`src/rtl/writeback_scoreboard_if.sv`:
```
// Purpose : Valid/ready handshake bundle between a long-latency unit
//           (divider, FPU) and the write-back scoreboard.
// Signals : mc_valid  - result valid from the long-latency unit
//           mc_rd     - destination register of the result
//           mc_data   - result data
//           mc_ready  - scoreboard can accept a result this cycle
// Modports: master = long-latency unit, slave = writeback_scoreboard
interface writeback_scoreboard_if #(
    parameter int ADDR_WIDTH = 6,
    parameter int DATA_WIDTH = 32
);
    logic                  mc_valid;
    logic [ADDR_WIDTH-1:0] mc_rd;
    logic [DATA_WIDTH-1:0] mc_data;
    logic                  mc_ready;

    modport master (
        output mc_valid,
        output mc_rd,
        output mc_data,
        input  mc_ready
    );

    modport slave (
        input  mc_valid,
        input  mc_rd,
        input  mc_data,
        output mc_ready
    );
endinterface

```
`src/rtl/writeback_scoreboard.sv`:
```
// Purpose : Owns the register-file write port. Merges single-cycle pipeline
//           write-backs with long-latency results, keeps a busy bit per
//           register for outstanding long-latency writes and raises a
//           RAW/WAW stall request towards ID.
// Ports   : clk, reset             - clock, synchronous active-high reset
//           rs1/rs2/rs3_rena_ID,
//           rs1/rs2/rs3_addr_ID    - ID source operand reads
//           rd_wena_ID, rd_addr_ID - ID destination write
//           issue_valid, issue_rd  - long-latency op issued; rd becomes busy
//           rd_wena_WB, rd_addr_WB,
//           rd_data_WB             - pipeline write-back (never stalled)
//           mc_if                  - long-latency result handshake (slave)
//           rf_wena/rf_waddr/
//           rf_wdata               - registered register-file write port
//           hazard_ID              - ID must stall
module writeback_scoreboard #(
    parameter int ADDR_WIDTH = 6,
    parameter int DATA_WIDTH = 32
) (
    input  logic                  clk,
    input  logic                  reset,
    input  logic                  rs1_rena_ID,
    input  logic [ADDR_WIDTH-1:0] rs1_addr_ID,
    input  logic                  rs2_rena_ID,
    input  logic [ADDR_WIDTH-1:0] rs2_addr_ID,
    input  logic                  rs3_rena_ID,
    input  logic [ADDR_WIDTH-1:0] rs3_addr_ID,
    input  logic                  rd_wena_ID,
    input  logic [ADDR_WIDTH-1:0] rd_addr_ID,
    input  logic                  issue_valid,
    input  logic [ADDR_WIDTH-1:0] issue_rd,
    input  logic                  rd_wena_WB,
    input  logic [ADDR_WIDTH-1:0] rd_addr_WB,
    input  logic [DATA_WIDTH-1:0] rd_data_WB,
    writeback_scoreboard_if.slave mc_if,
    output logic                  rf_wena,
    output logic [ADDR_WIDTH-1:0] rf_waddr,
    output logic [DATA_WIDTH-1:0] rf_wdata,
    output logic                  hazard_ID
);

    localparam int NUM_REGS = 1 << ADDR_WIDTH;

    logic [NUM_REGS-1:0]   busy_q,     busy_d;
    logic                  buf_full_q, buf_full_d;
    logic [ADDR_WIDTH-1:0] buf_rd_q,   buf_rd_d;
    logic [DATA_WIDTH-1:0] buf_data_q, buf_data_d;
    logic                  rf_wena_q,  rf_wena_d;
    logic [ADDR_WIDTH-1:0] rf_waddr_q, rf_waddr_d;
    logic [DATA_WIDTH-1:0] rf_wdata_q, rf_wdata_d;
    logic                  mc_accept;

    // The buffer is only one deep, so a new result can never be accepted
    // while an older one is still waiting for the write port.
    assign mc_if.mc_ready = !buf_full_q;
    assign mc_accept      = mc_if.mc_valid && !buf_full_q;

    assign rf_wena  = rf_wena_q;
    assign rf_waddr = rf_waddr_q;
    assign rf_wdata = rf_wdata_q;

    // x0 is hardwired, so it never stalls even if its busy bit were set.
    always_comb begin
        hazard_ID = (rs1_rena_ID && (rs1_addr_ID != '0) && busy_q[rs1_addr_ID])
                 || (rs2_rena_ID && (rs2_addr_ID != '0) && busy_q[rs2_addr_ID])
                 || (rs3_rena_ID && (rs3_addr_ID != '0) && busy_q[rs3_addr_ID])
                 || (rd_wena_ID  && (rd_addr_ID  != '0) && busy_q[rd_addr_ID]);
    end

    // Write-port arbitration: pipeline write-back first, then the buffered
    // long-latency result, then a freshly accepted one. A busy bit clears
    // only when its result actually wins the port, so readers keep stalling
    // while the result sits in the buffer. The issue set is applied last so
    // it overrides a clear of the same register in the same cycle.
    always_comb begin
        busy_d     = busy_q;
        buf_full_d = buf_full_q;
        buf_rd_d   = buf_rd_q;
        buf_data_d = buf_data_q;
        rf_wena_d  = 1'b0;
        rf_waddr_d = rf_waddr_q;
        rf_wdata_d = rf_wdata_q;

        if (rd_wena_WB) begin
            rf_wena_d  = 1'b1;
            rf_waddr_d = rd_addr_WB;
            rf_wdata_d = rd_data_WB;
            if (mc_accept) begin
                buf_full_d = 1'b1;
                buf_rd_d   = mc_if.mc_rd;
                buf_data_d = mc_if.mc_data;
            end
        end else if (buf_full_q) begin
            rf_wena_d        = 1'b1;
            rf_waddr_d       = buf_rd_q;
            rf_wdata_d       = buf_data_q;
            buf_full_d       = 1'b0;
            busy_d[buf_rd_q] = 1'b0;
        end else if (mc_accept) begin
            rf_wena_d            = 1'b1;
            rf_waddr_d           = mc_if.mc_rd;
            rf_wdata_d           = mc_if.mc_data;
            busy_d[mc_if.mc_rd]  = 1'b0;
        end

        if (issue_valid && (issue_rd != '0)) begin
            busy_d[issue_rd] = 1'b1;
        end
    end

    // State register; reset drops any buffered result and all busy bits.
    always_ff @(posedge clk) begin
        if (reset) begin
            busy_q     <= '0;
            buf_full_q <= 1'b0;
            buf_rd_q   <= '0;
            buf_data_q <= '0;
            rf_wena_q  <= 1'b0;
            rf_waddr_q <= '0;
            rf_wdata_q <= '0;
        end else begin
            busy_q     <= busy_d;
            buf_full_q <= buf_full_d;
            buf_rd_q   <= buf_rd_d;
            buf_data_q <= buf_data_d;
            rf_wena_q  <= rf_wena_d;
            rf_waddr_q <= rf_waddr_d;
            rf_wdata_q <= rf_wdata_d;
        end
    end

endmodule

```
`src/flat_wrapper.sv`:
```
// flat-port wrapper written by rule: the top's interface ports become plain ports
module writeback_scoreboard_flat 
#(
    parameter int ADDR_WIDTH = 6,
    parameter int DATA_WIDTH = 32
)
  (clk, reset, rs1_rena_ID, rs1_addr_ID, rs2_rena_ID, rs2_addr_ID, rs3_rena_ID, rs3_addr_ID, rd_wena_ID, rd_addr_ID, issue_valid, issue_rd, rd_wena_WB, rd_addr_WB, rd_data_WB, rf_wena, rf_waddr, rf_wdata, hazard_ID, mc_if_mc_valid, mc_if_mc_rd, mc_if_mc_data, mc_if_mc_ready);
  writeback_scoreboard_if #(.ADDR_WIDTH(ADDR_WIDTH), .DATA_WIDTH(DATA_WIDTH)) mc_if_i ();
  input  logic clk;
  input  logic reset;
  input  logic rs1_rena_ID;
  input  logic [ADDR_WIDTH-1:0] rs1_addr_ID;
  input  logic rs2_rena_ID;
  input  logic [ADDR_WIDTH-1:0] rs2_addr_ID;
  input  logic rs3_rena_ID;
  input  logic [ADDR_WIDTH-1:0] rs3_addr_ID;
  input  logic rd_wena_ID;
  input  logic [ADDR_WIDTH-1:0] rd_addr_ID;
  input  logic issue_valid;
  input  logic [ADDR_WIDTH-1:0] issue_rd;
  input  logic rd_wena_WB;
  input  logic [ADDR_WIDTH-1:0] rd_addr_WB;
  input  logic [DATA_WIDTH-1:0] rd_data_WB;
  output logic rf_wena;
  output logic [ADDR_WIDTH-1:0] rf_waddr;
  output logic [DATA_WIDTH-1:0] rf_wdata;
  output logic hazard_ID;
  input wire logic [$bits(mc_if_i.mc_valid)-1:0] mc_if_mc_valid;
  input wire logic [$bits(mc_if_i.mc_rd)-1:0] mc_if_mc_rd;
  input wire logic [$bits(mc_if_i.mc_data)-1:0] mc_if_mc_data;
  output wire logic [$bits(mc_if_i.mc_ready)-1:0] mc_if_mc_ready;
  assign mc_if_i.mc_valid = mc_if_mc_valid;
  assign mc_if_i.mc_rd = mc_if_mc_rd;
  assign mc_if_i.mc_data = mc_if_mc_data;
  assign mc_if_mc_ready = mc_if_i.mc_ready;
  writeback_scoreboard #(.ADDR_WIDTH(ADDR_WIDTH), .DATA_WIDTH(DATA_WIDTH)) u_core (.clk(clk), .reset(reset), .rs1_rena_ID(rs1_rena_ID), .rs1_addr_ID(rs1_addr_ID), .rs2_rena_ID(rs2_rena_ID), .rs2_addr_ID(rs2_addr_ID), .rs3_rena_ID(rs3_rena_ID), .rs3_addr_ID(rs3_addr_ID), .rd_wena_ID(rd_wena_ID), .rd_addr_ID(rd_addr_ID), .issue_valid(issue_valid), .issue_rd(issue_rd), .rd_wena_WB(rd_wena_WB), .rd_addr_WB(rd_addr_WB), .rd_data_WB(rd_data_WB), .mc_if(mc_if_i), .rf_wena(rf_wena), .rf_waddr(rf_waddr), .rf_wdata(rf_wdata), .hazard_ID(hazard_ID));
endmodule
```
`config.mk`:
```
export PLATFORM = asap7
export DESIGN_NAME = writeback_scoreboard_flat
export DESIGN_NICKNAME = d
export VERILOG_FILES = /design/src/rtl/writeback_scoreboard_if.sv /design/src/rtl/writeback_scoreboard.sv /design/src/flat_wrapper.sv
export SDC_FILE = /design/constraint.sdc
export NUM_CORES = 1
export LEC_CHECK = 0
export BUFFER_PORTS_ARGS = -buffer_cell BUFx2_ASAP7_75t_R
export CORE_ASPECT_RATIO = 0.6
export CORE_MARGIN = 2.5
export CORE_UTILIZATION = 54
export CORNER = TC
export DETAILED_ROUTE_END_ITERATION = 8
export GPL_TIMING_DRIVEN = 1
export MAX_ROUTING_LAYER = M5
export PLACE_DENSITY = 0.77
export SYNTH_ARGS = -nofsm -noshare
export SYNTH_HDL_FRONTEND = slang
export SYNTH_SLANG_ARGS = --single-unit
export TNS_END_PERCENT = 30
```
`constraint.sdc`:
```
# times in ps, capacitances in fF
create_clock -name clk -period 285 [get_ports clk]
set_input_delay 14.25 -clock clk [delete_from_list [all_inputs] [get_ports clk]]
set_output_delay 14.25 -clock clk [all_outputs]
set_load 0.5 [all_outputs]
```
# Word-level counts from Yosys, hierarchy flattened
# Index checks and enable logic that the tools add are counted.
# classes
mux	27
n_reduce_logical	25
n_lt_le_gt_ge	10
bitwise_logic	6
# op_table
op	n
$mux W64	4
$and A64 B64 Y64	2
$not A64 Y64	2
$mux W32	3
$or A64 B64 Y64	1
$lt A6 B7 Y1 const B	7
$reduce_bool A6 Y1	5
$bmux W1 S6	4
$demux W1 S6	3
$ge A6 B1 Y1 const B	3
$mux W6	3
$logic_and A1 B1 Y1	13
$mux W1	10
$logic_or A1 B1 Y1	3
$reduce_bool A3 Y1	1
$reduce_and A2 Y1	1
$reduce_or A2 Y1	1
$logic_not A1 Y1	1
$not A1 Y1	1
# totals
elab_cells	75
out_inout_bits	41
reg_bits	142
in_bits	115

# Logic depth before layout (Yosys ltp)
# Gate-level depths: netlist (run 1).
# depth
ltp_word	11
mapped_depth	9
ltp_nobuf	7

# Least setup slack after synthesis (run 1)
# Ideal clock, no wire load.
# synth_timing
path_type	reg-to-reg
startpoint	register u_core.buf_full_q
endpoint	register u_core.rf_wdata_q[14] (netlist: u_core.rf_wdata[14])
n_path_buf	3
t_arrival_ps	283.0
synth_period_minus_slack_ps	289.7
stages_incl_launch_ff	9
setup_slack_ps	-4.7
required_ps	278.2
path_cell_list	DFFHQNx1 > BUFx2 > INVx1 > BUFx2 > BUFx2 > NAND2x1 > OA211x2 > AO21x1 > OA211x2
# synth_via
elab_chain_len	3
# synth_lines
item	line_no	source
from (decl)	writeback_scoreboard.sv:45	logic buf_full_q, buf_full_d;
from (signal assigned)	writeback_scoreboard.sv:123	buf_full_q <= buf_full_d;
$logic_not A1 Y1	writeback_scoreboard.sv:56	assign mc_accept = mc_if.mc_valid && !buf_full_q;
$logic_and A1 B1 Y1	writeback_scoreboard.sv:56	
$reduce_bool A3 Y1 (no source line)	--	
to (signal assigned)	writeback_scoreboard.sv:128	rf_wdata_q <= rf_wdata_d;
to (decl)	writeback_scoreboard.sv:50	logic [DATA_WIDTH-1:0] rf_wdata_q, rf_wdata_d;
# Parallel ways exist; a longest one is shown, timed or not.
# A chain may end at the register's enable or synchronous reset.

# Worst setup path after layout (run 1)
# layout_timing
startpoint	register u_core.busy_q[3]
endpoint	output port hazard_ID
# layout_via
elab_chain_len	6
# layout_lines
item	line_no	source
from (decl)	writeback_scoreboard.sv:44	logic [NUM_REGS-1:0] busy_q, busy_d;
from (signal assigned)	writeback_scoreboard.sv:122	busy_q <= busy_d;
$bmux W1 S6 (on tied branches)	writeback_scoreboard.sv:64, writeback_scoreboard.sv:65	
$mux W1 (on tied branches)	writeback_scoreboard.sv:64, writeback_scoreboard.sv:65	
$logic_and A1 B1 Y1 (on tied branches)	writeback_scoreboard.sv:64, writeback_scoreboard.sv:65	
$logic_or A1 B1 Y1	writeback_scoreboard.sv:65	|| (rs2_rena_ID && (rs2_addr_ID != '0) && busy_q[rs2_addr_ID])
$logic_or A1 B1 Y1	writeback_scoreboard.sv:66	|| (rs3_rena_ID && (rs3_addr_ID != '0) && busy_q[rs3_addr_ID])
$logic_or A1 B1 Y1 (*)	writeback_scoreboard.sv:67	|| (rd_wena_ID && (rd_addr_ID != '0) && busy_q[rd_addr_ID]);
to (decl)	flat_wrapper.sv:27	output logic hazard_ID;
# Mark *: on every way between the ends. The rest lies on a longest branch, timed or not. The select of a mux whose other input is x is not followed.

==> flow_summary.toml, run 1 <==
[worst_hold_path]
hp-class = "primary input to flop"

[placed_design]
dp.cells = 1597
gp_congestion = 0.775
place_hpwl_um = 3640
port_buffers = 155

[clock_network]
clk_path_buf_depth = 2
cts_tree = "done"
cts_made_buffers = 17
clk_pin_slew_ps = 14
clkLatencyLatePin_ps = 81
cts_sinks = 142
cts_root_buf = "BUFx8"
htree_num_levels = 4

[setup_path]
end_kind = "output port"
cpMostUsedCell = "BUFx3"
worst_r2r_startpoint = "u_core.buf_full_q"
slowest_stage = "DFFHQNx1"
ff2ff_path_depth = 6
cp_max_fo = 4
critPathLaunchType = "flop"
cp_data_required_time_ps = 271
timing.rr.end = "u_core.busy_q[36]"
startpoint = "u_core.busy_q[3]"
cp-endpoint = "hazard_ID"
r2r_slack_ps = 2
critPathBufInv = 2
cp_top_family = "simple AND/OR/NAND/NOR gates"
arrival_ps = 392
path_cells = "BUFx3 -> NAND2x1 -> OA211x2 -> OR3x1 -> AND3x1 -> OA31x2 -> AO32x1 -> OR4x1 -> BUFx3"
cpPeakStageDelay_ps = 68
critPathKind = "flop to output port"
worst-path-stages = 9

[global_route]
gr-usage-m2 = 0.276
grt-ovfl-total = 0
grt_pass1_wl_um = 7180
use_m3 = 0.205
grt_usage = 0.153
busiest_layer = "M2"
grt_pass1_vias = 12900
use_m4 = 0.0597
grt_max_degree = 72

[cells_and_area]
area_growth_pct = 24.7
layout-drive-gt1-share = 0.488
antenna-diode-count = 0
nFillCells = 1396
final_core_util = 0.691
finalNonFillerCells = 1777
finalNetCount = 1785

[synth]
ys_seq_elements = 142
seq_area_frac_synth = 0.273
ys.flop_type = "DFFHQNx1"
async_flop_share = 0
synth_warnings = 1
synth_fp_nets = 1439
netlist_instances = 1324
synth_most_common_cell = "NAND2x1"
synth_area_per_cell_um2 = 0.114
synth.distinct_cells = 31
yosysTopAreaCell = "DFFHQNx1"
synth_commonest_cells = "231 x NAND2x1, 229 x OA211x2, 142 x DFFHQNx1"
syn_area_um2 = 151
synth_area_leaders = "DFFHQNx1 27%, OA211x2 18%, NAND2x1 13%, AO21x1 6.2%, OA21x2 6.1%"
synth_top_cell_area_share = 0.273

[floorplanning]
die_h_um = 18.0
coreArea_um2 = 273
start_util = 0.554
pin_count = 156
die_area_um2 = 478
num_rows = 47
die_x_um = 26.6

[timing]
rsz0062_at_grt = "true"
whs_ps = -2.30
setup_viol = 1
finalWorstPathRequiredPeriod_ps = 407
fin_crit_sh = 1.43
max_freq_mhz = 2460
worstMarginPinSlew_ps = 139
maxSlewHeadroom = 0.567
skew_ps = 6.82
setup_ws_ps = -122
hold_violations = 9
slew_violations = 0

[detailed_routing]
ant_nets = 0
drtIter0Drc = 548
vias = 15100
routedWlPerCell_um = 2.76
wirelength_um = 4910
drc = 0
drtPass1Iterations = 5
avgViaCountPerCell = 8.47

[flow_run]
drv_cap = 0

[outcome]
violations = "negative hold slack, negative setup slack"
outcome = "complete, but fails checks"

[power]
power_density_mw_per_mm2 = 10100
vdd_drop_max_mv = 7.12
leakagePower_nw = 181
p_total_mw = 1.90
timing repair:
item,4_1_cts,5_1_grt
resized for setup,1,7
setup buffers,2,1
hold endpoints to repair,88,0
endpoints found under the setup margin,1,46
hold buffers,144,0
gates cloned,0,1
pin swaps,12,3
layer usage:
metal / vias to the layer above / wire length, um
M1: 5457 / -
M2: 7734 / 1590
M3: 1622 / 2070
M4: 242 / 981
M5: 0 / 265
M6: 0 / 0
M7: - / 0
flip-flops by register name, summed over array words and instances (netlist names):
name / cells
u_core.busy_q: 64
u_core.buf_data_q: 32
u_core.rf_wdata: 32
u_core.buf_rd_q: 6
u_core.rf_waddr: 6
u_core.buf_full_q: 1
u_core.rf_wena: 1
kinds of logic (layout without fill, tap and decap cells):
family,Yosys count,after routing,share of synthesized area
DFF,142,142,0.273
buffers and inverters,230,589,0.0932
and+or+nand+nor,439,439,0.257
AOI/OAI and AO/OA,513,513,0.376
layout by cell type (no fill, tap or decap), drive strengths merged, types with 5 or more instances in the layout:
cell,count
OR3,45
OR5,5
AO22,35
AND2,18
BUF,456
OA21,90
AND4,7
AO32,22
NAND2,231
NOR2,73
OR4,15
OA211,229
AO21,108
OR2,5
AND3,40
DFFHQN,142
AO221,12
INV,133
how the worst min path moves through the flow:
stage / startpoint / end / slack [ps] / cells after the start
after global routing: mc_if_mc_data[3] / u_core.buf_data_q[3] / 0.5 / 4
final: rd_data_WB[7] / u_core.rf_wdata[7] / -2 / 4
after CTS: mc_if_mc_rd[2] / u_core.buf_rd_q[2] / 0.1 / 3
after detailed placement: rd_addr_WB[0] / u_core.rf_waddr[0] / 50 / 2
after floorplan: reset / u_core.buf_rd_q[0] / 25 / 2
after global placement: rd_addr_WB[0] / u_core.rf_waddr[0] / 50 / 2
per-stage QoR:
step	setup slack [ps]	TNS (ps)	hold WS (ps)	instance area, um^2
after floorplan	-4.74	-141	24.7	151
after global placement	-31.2	-31.2	50.5	170
after detailed placement	-33.1	-33.1	50.4	170
after CTS	-115	-115	0.120	189
after global routing	-122	-122	0.501	189
final	-122	-122	-2.30	189
power breakdown:
part	total [mW]	internal, mW	leakage [nW]	switching [mW]
sequential	0.652	0.628	31.7	0.0240
clock	0.847	0.566	12.2	0.281
combinational	0.400	0.206	137	0.194
worst reg2reg max path, delay by kind of cell, from the launching register on:
kind | cells | stage delay [ps]
and+or+nand+nor | 3 | 118
AOI/OAI and AO/OA | 3 | 80
DFF | 1 | 71
layout make-up:
type / instances / area, um^2 / area share
clock inverters: 4 / 0.321 / 0.00170
clock buffers: 28 / 7.64 / 0.0404
inverters: 129 / 5.73 / 0.0303
multi-input cells: 952 / 96.0 / 0.508
flip-flops and latches: 142 / 41.4 / 0.219
repair buffers: 428 / 35.0 / 0.185
well taps: 94 / 2.74 / 0.0145
Note: power is estimated with default switching activity, not from simulation.
==> run 2: changes to the inputs <==
Settings changed: CTS_BUF_LIST set to BUFx16f_ASAP7_75t_R.
==> run 2 against run 1 <==
Effect of this change:
- the run ends with negative setup slack unresolved
- sequential share of layout area up 0.84 points
- worst hold slack better by 2.6 ps
- final area down 3.7%
- sequential cell count unchanged
- sequential power about the same
- die area unchanged
- routed wire length down 4.0%
- setup slack better by 22 ps
==> flow_summary.toml, run 2 (synthesized netlist as in run 1, its figures left out) <==
[timing]
fin_crit_sh = 1.35
setup_viol = 1
setup_ws_ps = -99.3
skew_ps = 9.47
finalWorstPathRequiredPeriod_ps = 384
worstMarginPinSlew_ps = 152
maxSlewHeadroom = 0.526
whs_ps = 0.282
slew_violations = 0
hold_violations = 0
rsz0062_at_grt = "true"
setup-tns-final_ps = -99.3
max_freq_mhz = 2600

[detailed_routing]
drtPass1Iterations = 4
drt-m2-wl_um = 1620
wl_m3_um = 1970
vias = 14500
wirelength_um = 4710
avgViaCountPerCell = 8.57
drtIter0Drc = 497
drc = 0
ant_nets = 0
routedWlPerCell_um = 2.78
dr_wl_m4_um = 875

[global_route]
grt_max_degree = 72
grt_pass1_vias = 12400
grt-ovfl-total = 0
grt_pass1_wl_um = 6930
grt_usage = 0.148

[outcome]
violations = "negative setup slack"
outcome = "complete, but fails checks"

[power]
power_density_mw_per_mm2 = 9900
switching_share = 0.272
clkPwrFrac = 0.428
p_switching_uw = 490
p_comb_frac = 0.209
seqPwrFrac = 0.363
vdd_drop_max_mv = 6.85
p_int_mw = 1.31
leakagePower_nw = 174

[flow_run]
drv_cap = 0

[setup_path]
cp_max_fo = 5
critPathLaunchType = "flop"
arrival_ps = 370
end_kind = "output port"
cp_data_required_time_ps = 271
critPathKind = "flop to output port"

[cells_and_area]
final_common_cell = "NAND2x1"
largest_register_ffs = 64
layout_common_cells = "231 x NAND2x1, 229 x OA211x2, 215 x BUFx2"
layout-drive-gt1-share = 0.460
final_core_util = 0.665
final_cell_area_um2 = 182
antenna-diode-count = 0
finalNetCount = 1701
area_growth_pct = 20.1
largest_register = "u_core.busy_q"

[floorplanning]
die_x_um = 26.6
num_rows = 47
start_util = 0.554
die_area_um2 = 478
die_h_um = 18.0
coreArea_um2 = 273
pin_count = 156

[clock_network]
clk_pin_slew_ps = 12
cts_tree = "done"
htree_num_levels = 4
cts_made_buffers = 17
cts_root_buf = "BUFx16f"
clkLatencyLatePin_ps = 66
cts_sinks = 142
clk_path_buf_depth = 2

[placed_design]
dpl-instance-area_um2 = 170
place_hpwl_um = 3640
port_buffers = 155
gp_congestion = 0.775

[worst_hold_path]
hp-class = "primary input to flop"
[run 2: cell types whose count changed in the layout (fill, tap and decap cells not counted), moves of 3 or more]
| cell | change |
|---|---|
| BUFx2 | -83 |
| INVx2 | +8 |
| BUFx4f | -7 |
| BUFx16f | +4 |
| BUFx24 | -3 |
[run 2: final cells by class]
type | instances | area (um^2)
Multi-Input combinational cell | 952 | 96.0
Fill cell | 1450 | 91.5
Clock buffer | 20 | 6.42
Clock inverter | 12 | 0.787
Sequential cell | 142 | 41.4
Inverter | 129 | 5.73
Tap cell | 94 | 2.74
Timing Repair Buffer | 344 | 28.8
[run 2: per-stage QoR]
| stage | cells | worst slack, ps | power [mW] |
|---|---|---|---|
| 2_1_floorplan | 1324 | -4.74 | 0.924 |
| 3_3_place_gp | 1597 | -31.2 | 1.02 |
| 3_5_place_dp | 1597 | -33.1 | 1.02 |
| 4_1_cts | 1692 | -96.9 | 1.79 |
| 5_1_grt | 1693 | -102 | 1.83 |
| 6_report | 1693 | -99.3 | 1.80 |
[run 2: routing by layer]
layer | global-route usage | vias to the layer above | part of all wire
M2 | 0.271 | 7575 | 0.34
M7 | - | - | 0
M3 | 0.195 | 1426 | 0.42
M1 | - | 5289 | -
M4 | 0.0564 | 213 | 0.19
M5 | 0.0364 | 0 | 0.054
M6 | - | 0 | 0
[run 2: what timing repair did]
item	CTS	global route
gates cloned	0	0
pin swaps	12	2
setup endpoints to repair	1	30
endpoints found under the hold margin	55	0
hold buffers	61	0
resized for setup	1	3
setup buffers	2	1
[run 2: final timing paths]
| kind | slack [ps] | startpoint | to | depth (start not counted) |
|---|---|---|---|---|
| setup / recovery | -99 | u_core.busy_q[55] | hazard_ID | 9 |
| setup reg to reg | 2 | u_core.buf_full_q | u_core.busy_q[5] | 6 |
| hold / removal | 0.3 | reset | u_core.rf_waddr[3] | 2 |
| hold reg to reg | 59 | u_core.rf_waddr[3] | u_core.rf_waddr[3] | 1 |
[run 2: critical path, cell delays in order (launching register included)]
cell and delay [ps]:
DFFHQNx1 70, BUFx3 27, NAND2x1 8, OA21x2 20, AO221x1 30, OA221x2 37
AO21x1 25, OA211x2 33, OR4x1 34, BUFx3 19
[run 2: power by group through the flow]
stage	combinational (mW)	sequential, mW	clock, mW
6_report	0.377	0.653	0.770
5_1_grt	0.389	0.654	0.790
3_5_place_dp	0.354	0.667	0
3_3_place_gp	0.351	0.667	0
2_1_floorplan	0.260	0.663	0
4_1_cts	0.371	0.653	0.768
==> run 3: changes to the inputs <==
Settings changed: SKIP_CTS_REPAIR_TIMING set to 1.
==> run 3 against run 2 <==
Effect of this change:
- the flow finishes with violations (negative hold slack, negative setup slack)
- first-iteration DRC count increased by 7.8%
- cell count fell by 1.1%
- via count decreased by 0.36%
- combinational power decreased by 1%
- highest routed layer unchanged
- fmax fell by 0.32%
- non-clock buffer count decreased by 18
==> flow_summary.toml, run 3 (synthesized netlist as in run 1, its figures left out) <==
[cells_and_area]
nFillCells = 1454
layout_common_cells = "231 x NAND2x1, 229 x OA211x2, 198 x BUFx2"
finalNetCount = 1683
multiInputGateArea_um2 = 96.0
final_common_cell = "NAND2x1"
largest_register_ffs = 64
largest_register = "u_core.busy_q"
regArea_um2 = 41.4
final_cell_area_um2 = 181
finalNonFillerCells = 1675
layout-drive-gt1-share = 0.454
area_growth_pct = 19.2
antenna-diode-count = 0

[floorplanning]
pin_count = 156
die_x_um = 26.6
die_h_um = 18.0
die_area_um2 = 478
num_rows = 47
coreArea_um2 = 273
start_util = 0.554

[outcome]
violations = "negative hold slack, negative setup slack"
outcome = "complete, but fails checks"

[clock_network]
cts_tree = "done"
clk_path_buf_depth = 2
clk_pin_slew_ps = 13
cts_made_buffers = 17
cts_sinks = 142
htree_num_levels = 4
cts_root_buf = "BUFx16f"
clkLatencyLatePin_ps = 64

[global_route]
grt_pass1_wl_um = 6810
grt-ovfl-total = 0
grt_usage = 0.146
grt_max_degree = 72
grt_pass1_vias = 12000

[setup_path]
slowest_stage = "DFFHQNx1"
path_cells = "BUFx3 -> NAND2x1 -> OA211x2 -> OR3x1 -> AND3x1 -> OA31x2 -> AO32x1 -> OR4x1 -> BUFx3"
cp_data_required_time_ps = 271
arrival_ps = 371
cpPeakStageDelay_ps = 70
cpMostUsedCell = "BUFx3"
critPathKind = "flop to output port"
cp_max_fo = 4
end_kind = "output port"
critPathLaunchType = "flop"

[power]
vdd_drop_max_mv = 6.94
leakagePower_nw = 172
power_density_mw_per_mm2 = 9940

[detailed_routing]
drc = 0
drtIter0Drc = 536
wl_m3_um = 1940
dr_wl_m4_um = 886
ant_nets = 0
drtPass1Iterations = 4
routedWlPerCell_um = 2.81
drt-m2-wl_um = 1600
wirelength_um = 4700
avgViaCountPerCell = 8.63
vias = 14500

[placed_design]
dp.cells = 1597
port_buffers = 155
place_ws_ps = -33.1
place_hpwl_um = 3640
dpl-instance-area_um2 = 170
gp_congestion = 0.775

[timing]
finalWorstPathRequiredPeriod_ps = 385
setup_ws_ps = -100
rsz0062_at_grt = "true"
whs_ps = -0.0241
worstMarginPinSlew_ps = 140
skew_ps = 8.07
max_freq_mhz = 2590
slew_violations = 0
setup_viol = 1
maxSlewHeadroom = 0.564
fin_crit_sh = 1.35
hold_violations = 1

[worst_hold_path]
hp-class = "primary input to flop"

[flow_run]
drv_cap = 0
[run 3: power by group]
group | switching (mW) | internal, mW
logic | 0.185 | 0.187
clock network | 0.280 | 0.490
registers | 0.0237 | 0.629
[run 3: worst paths after layout]
kind | end | cells past startpoint | start | slack [ps]
hold / removal | u_core.rf_wdata[4] | 3 | rd_data_WB[4] | -0.02
setup reg to reg | u_core.busy_q[4] | 6 | u_core.buf_full_q | 4
setup / recovery | hazard_ID | 9 | u_core.busy_q[3] | -100
hold reg to reg | u_core.rf_waddr[3] | 1 | u_core.rf_waddr[3] | 60
[run 3: critical path: cells and delay by family (launching register included)]
family	cells	cell delay (ps)
buffers and inverters	2	48
AND/OR/NAND/NOR	4	97
flip-flops	1	70
AO/OA/AOI/OAI	3	91
[run 3: area by class of cell]
cell class                 count  area share
clock inverter                12     0.00436
sequential                   142       0.229
inverter                     129      0.0317
multi-input combinational    952       0.531
tap                           94      0.0152
clock buffer                  20      0.0355
timing repair buffer         326       0.152
[run 3: metal layers]
| metal | share of wire | up-vias | track usage |
|---|---|---|---|
| M1 | - | 5253 | - |
| M2 | 0.34 | 7479 | 0.269 |
| M3 | 0.41 | 1477 | 0.186 |
| M4 | 0.19 | 242 | 0.0580 |
| M5 | 0.058 | 0 | 0.0399 |
| M6 | 0 | 0 | - |
| M7 | 0 | - | - |
[run 3: through the flow]
stage | hold slack (ps) | setup TNS [ps] | utilization | total power, mW
floorplan | 24.7 | -141 | - | 0.924
global placement | 50.5 | -31.2 | 0.621 | 1.02
detailed placement | 50.4 | -33.1 | 0.621 | 1.02
CTS | -18.5 | -97.9 | 0.648 | 1.78
global route | 1.69 | -102 | 0.660 | 1.83
finish | -0.0241 | -100 | 0.660 | 1.79
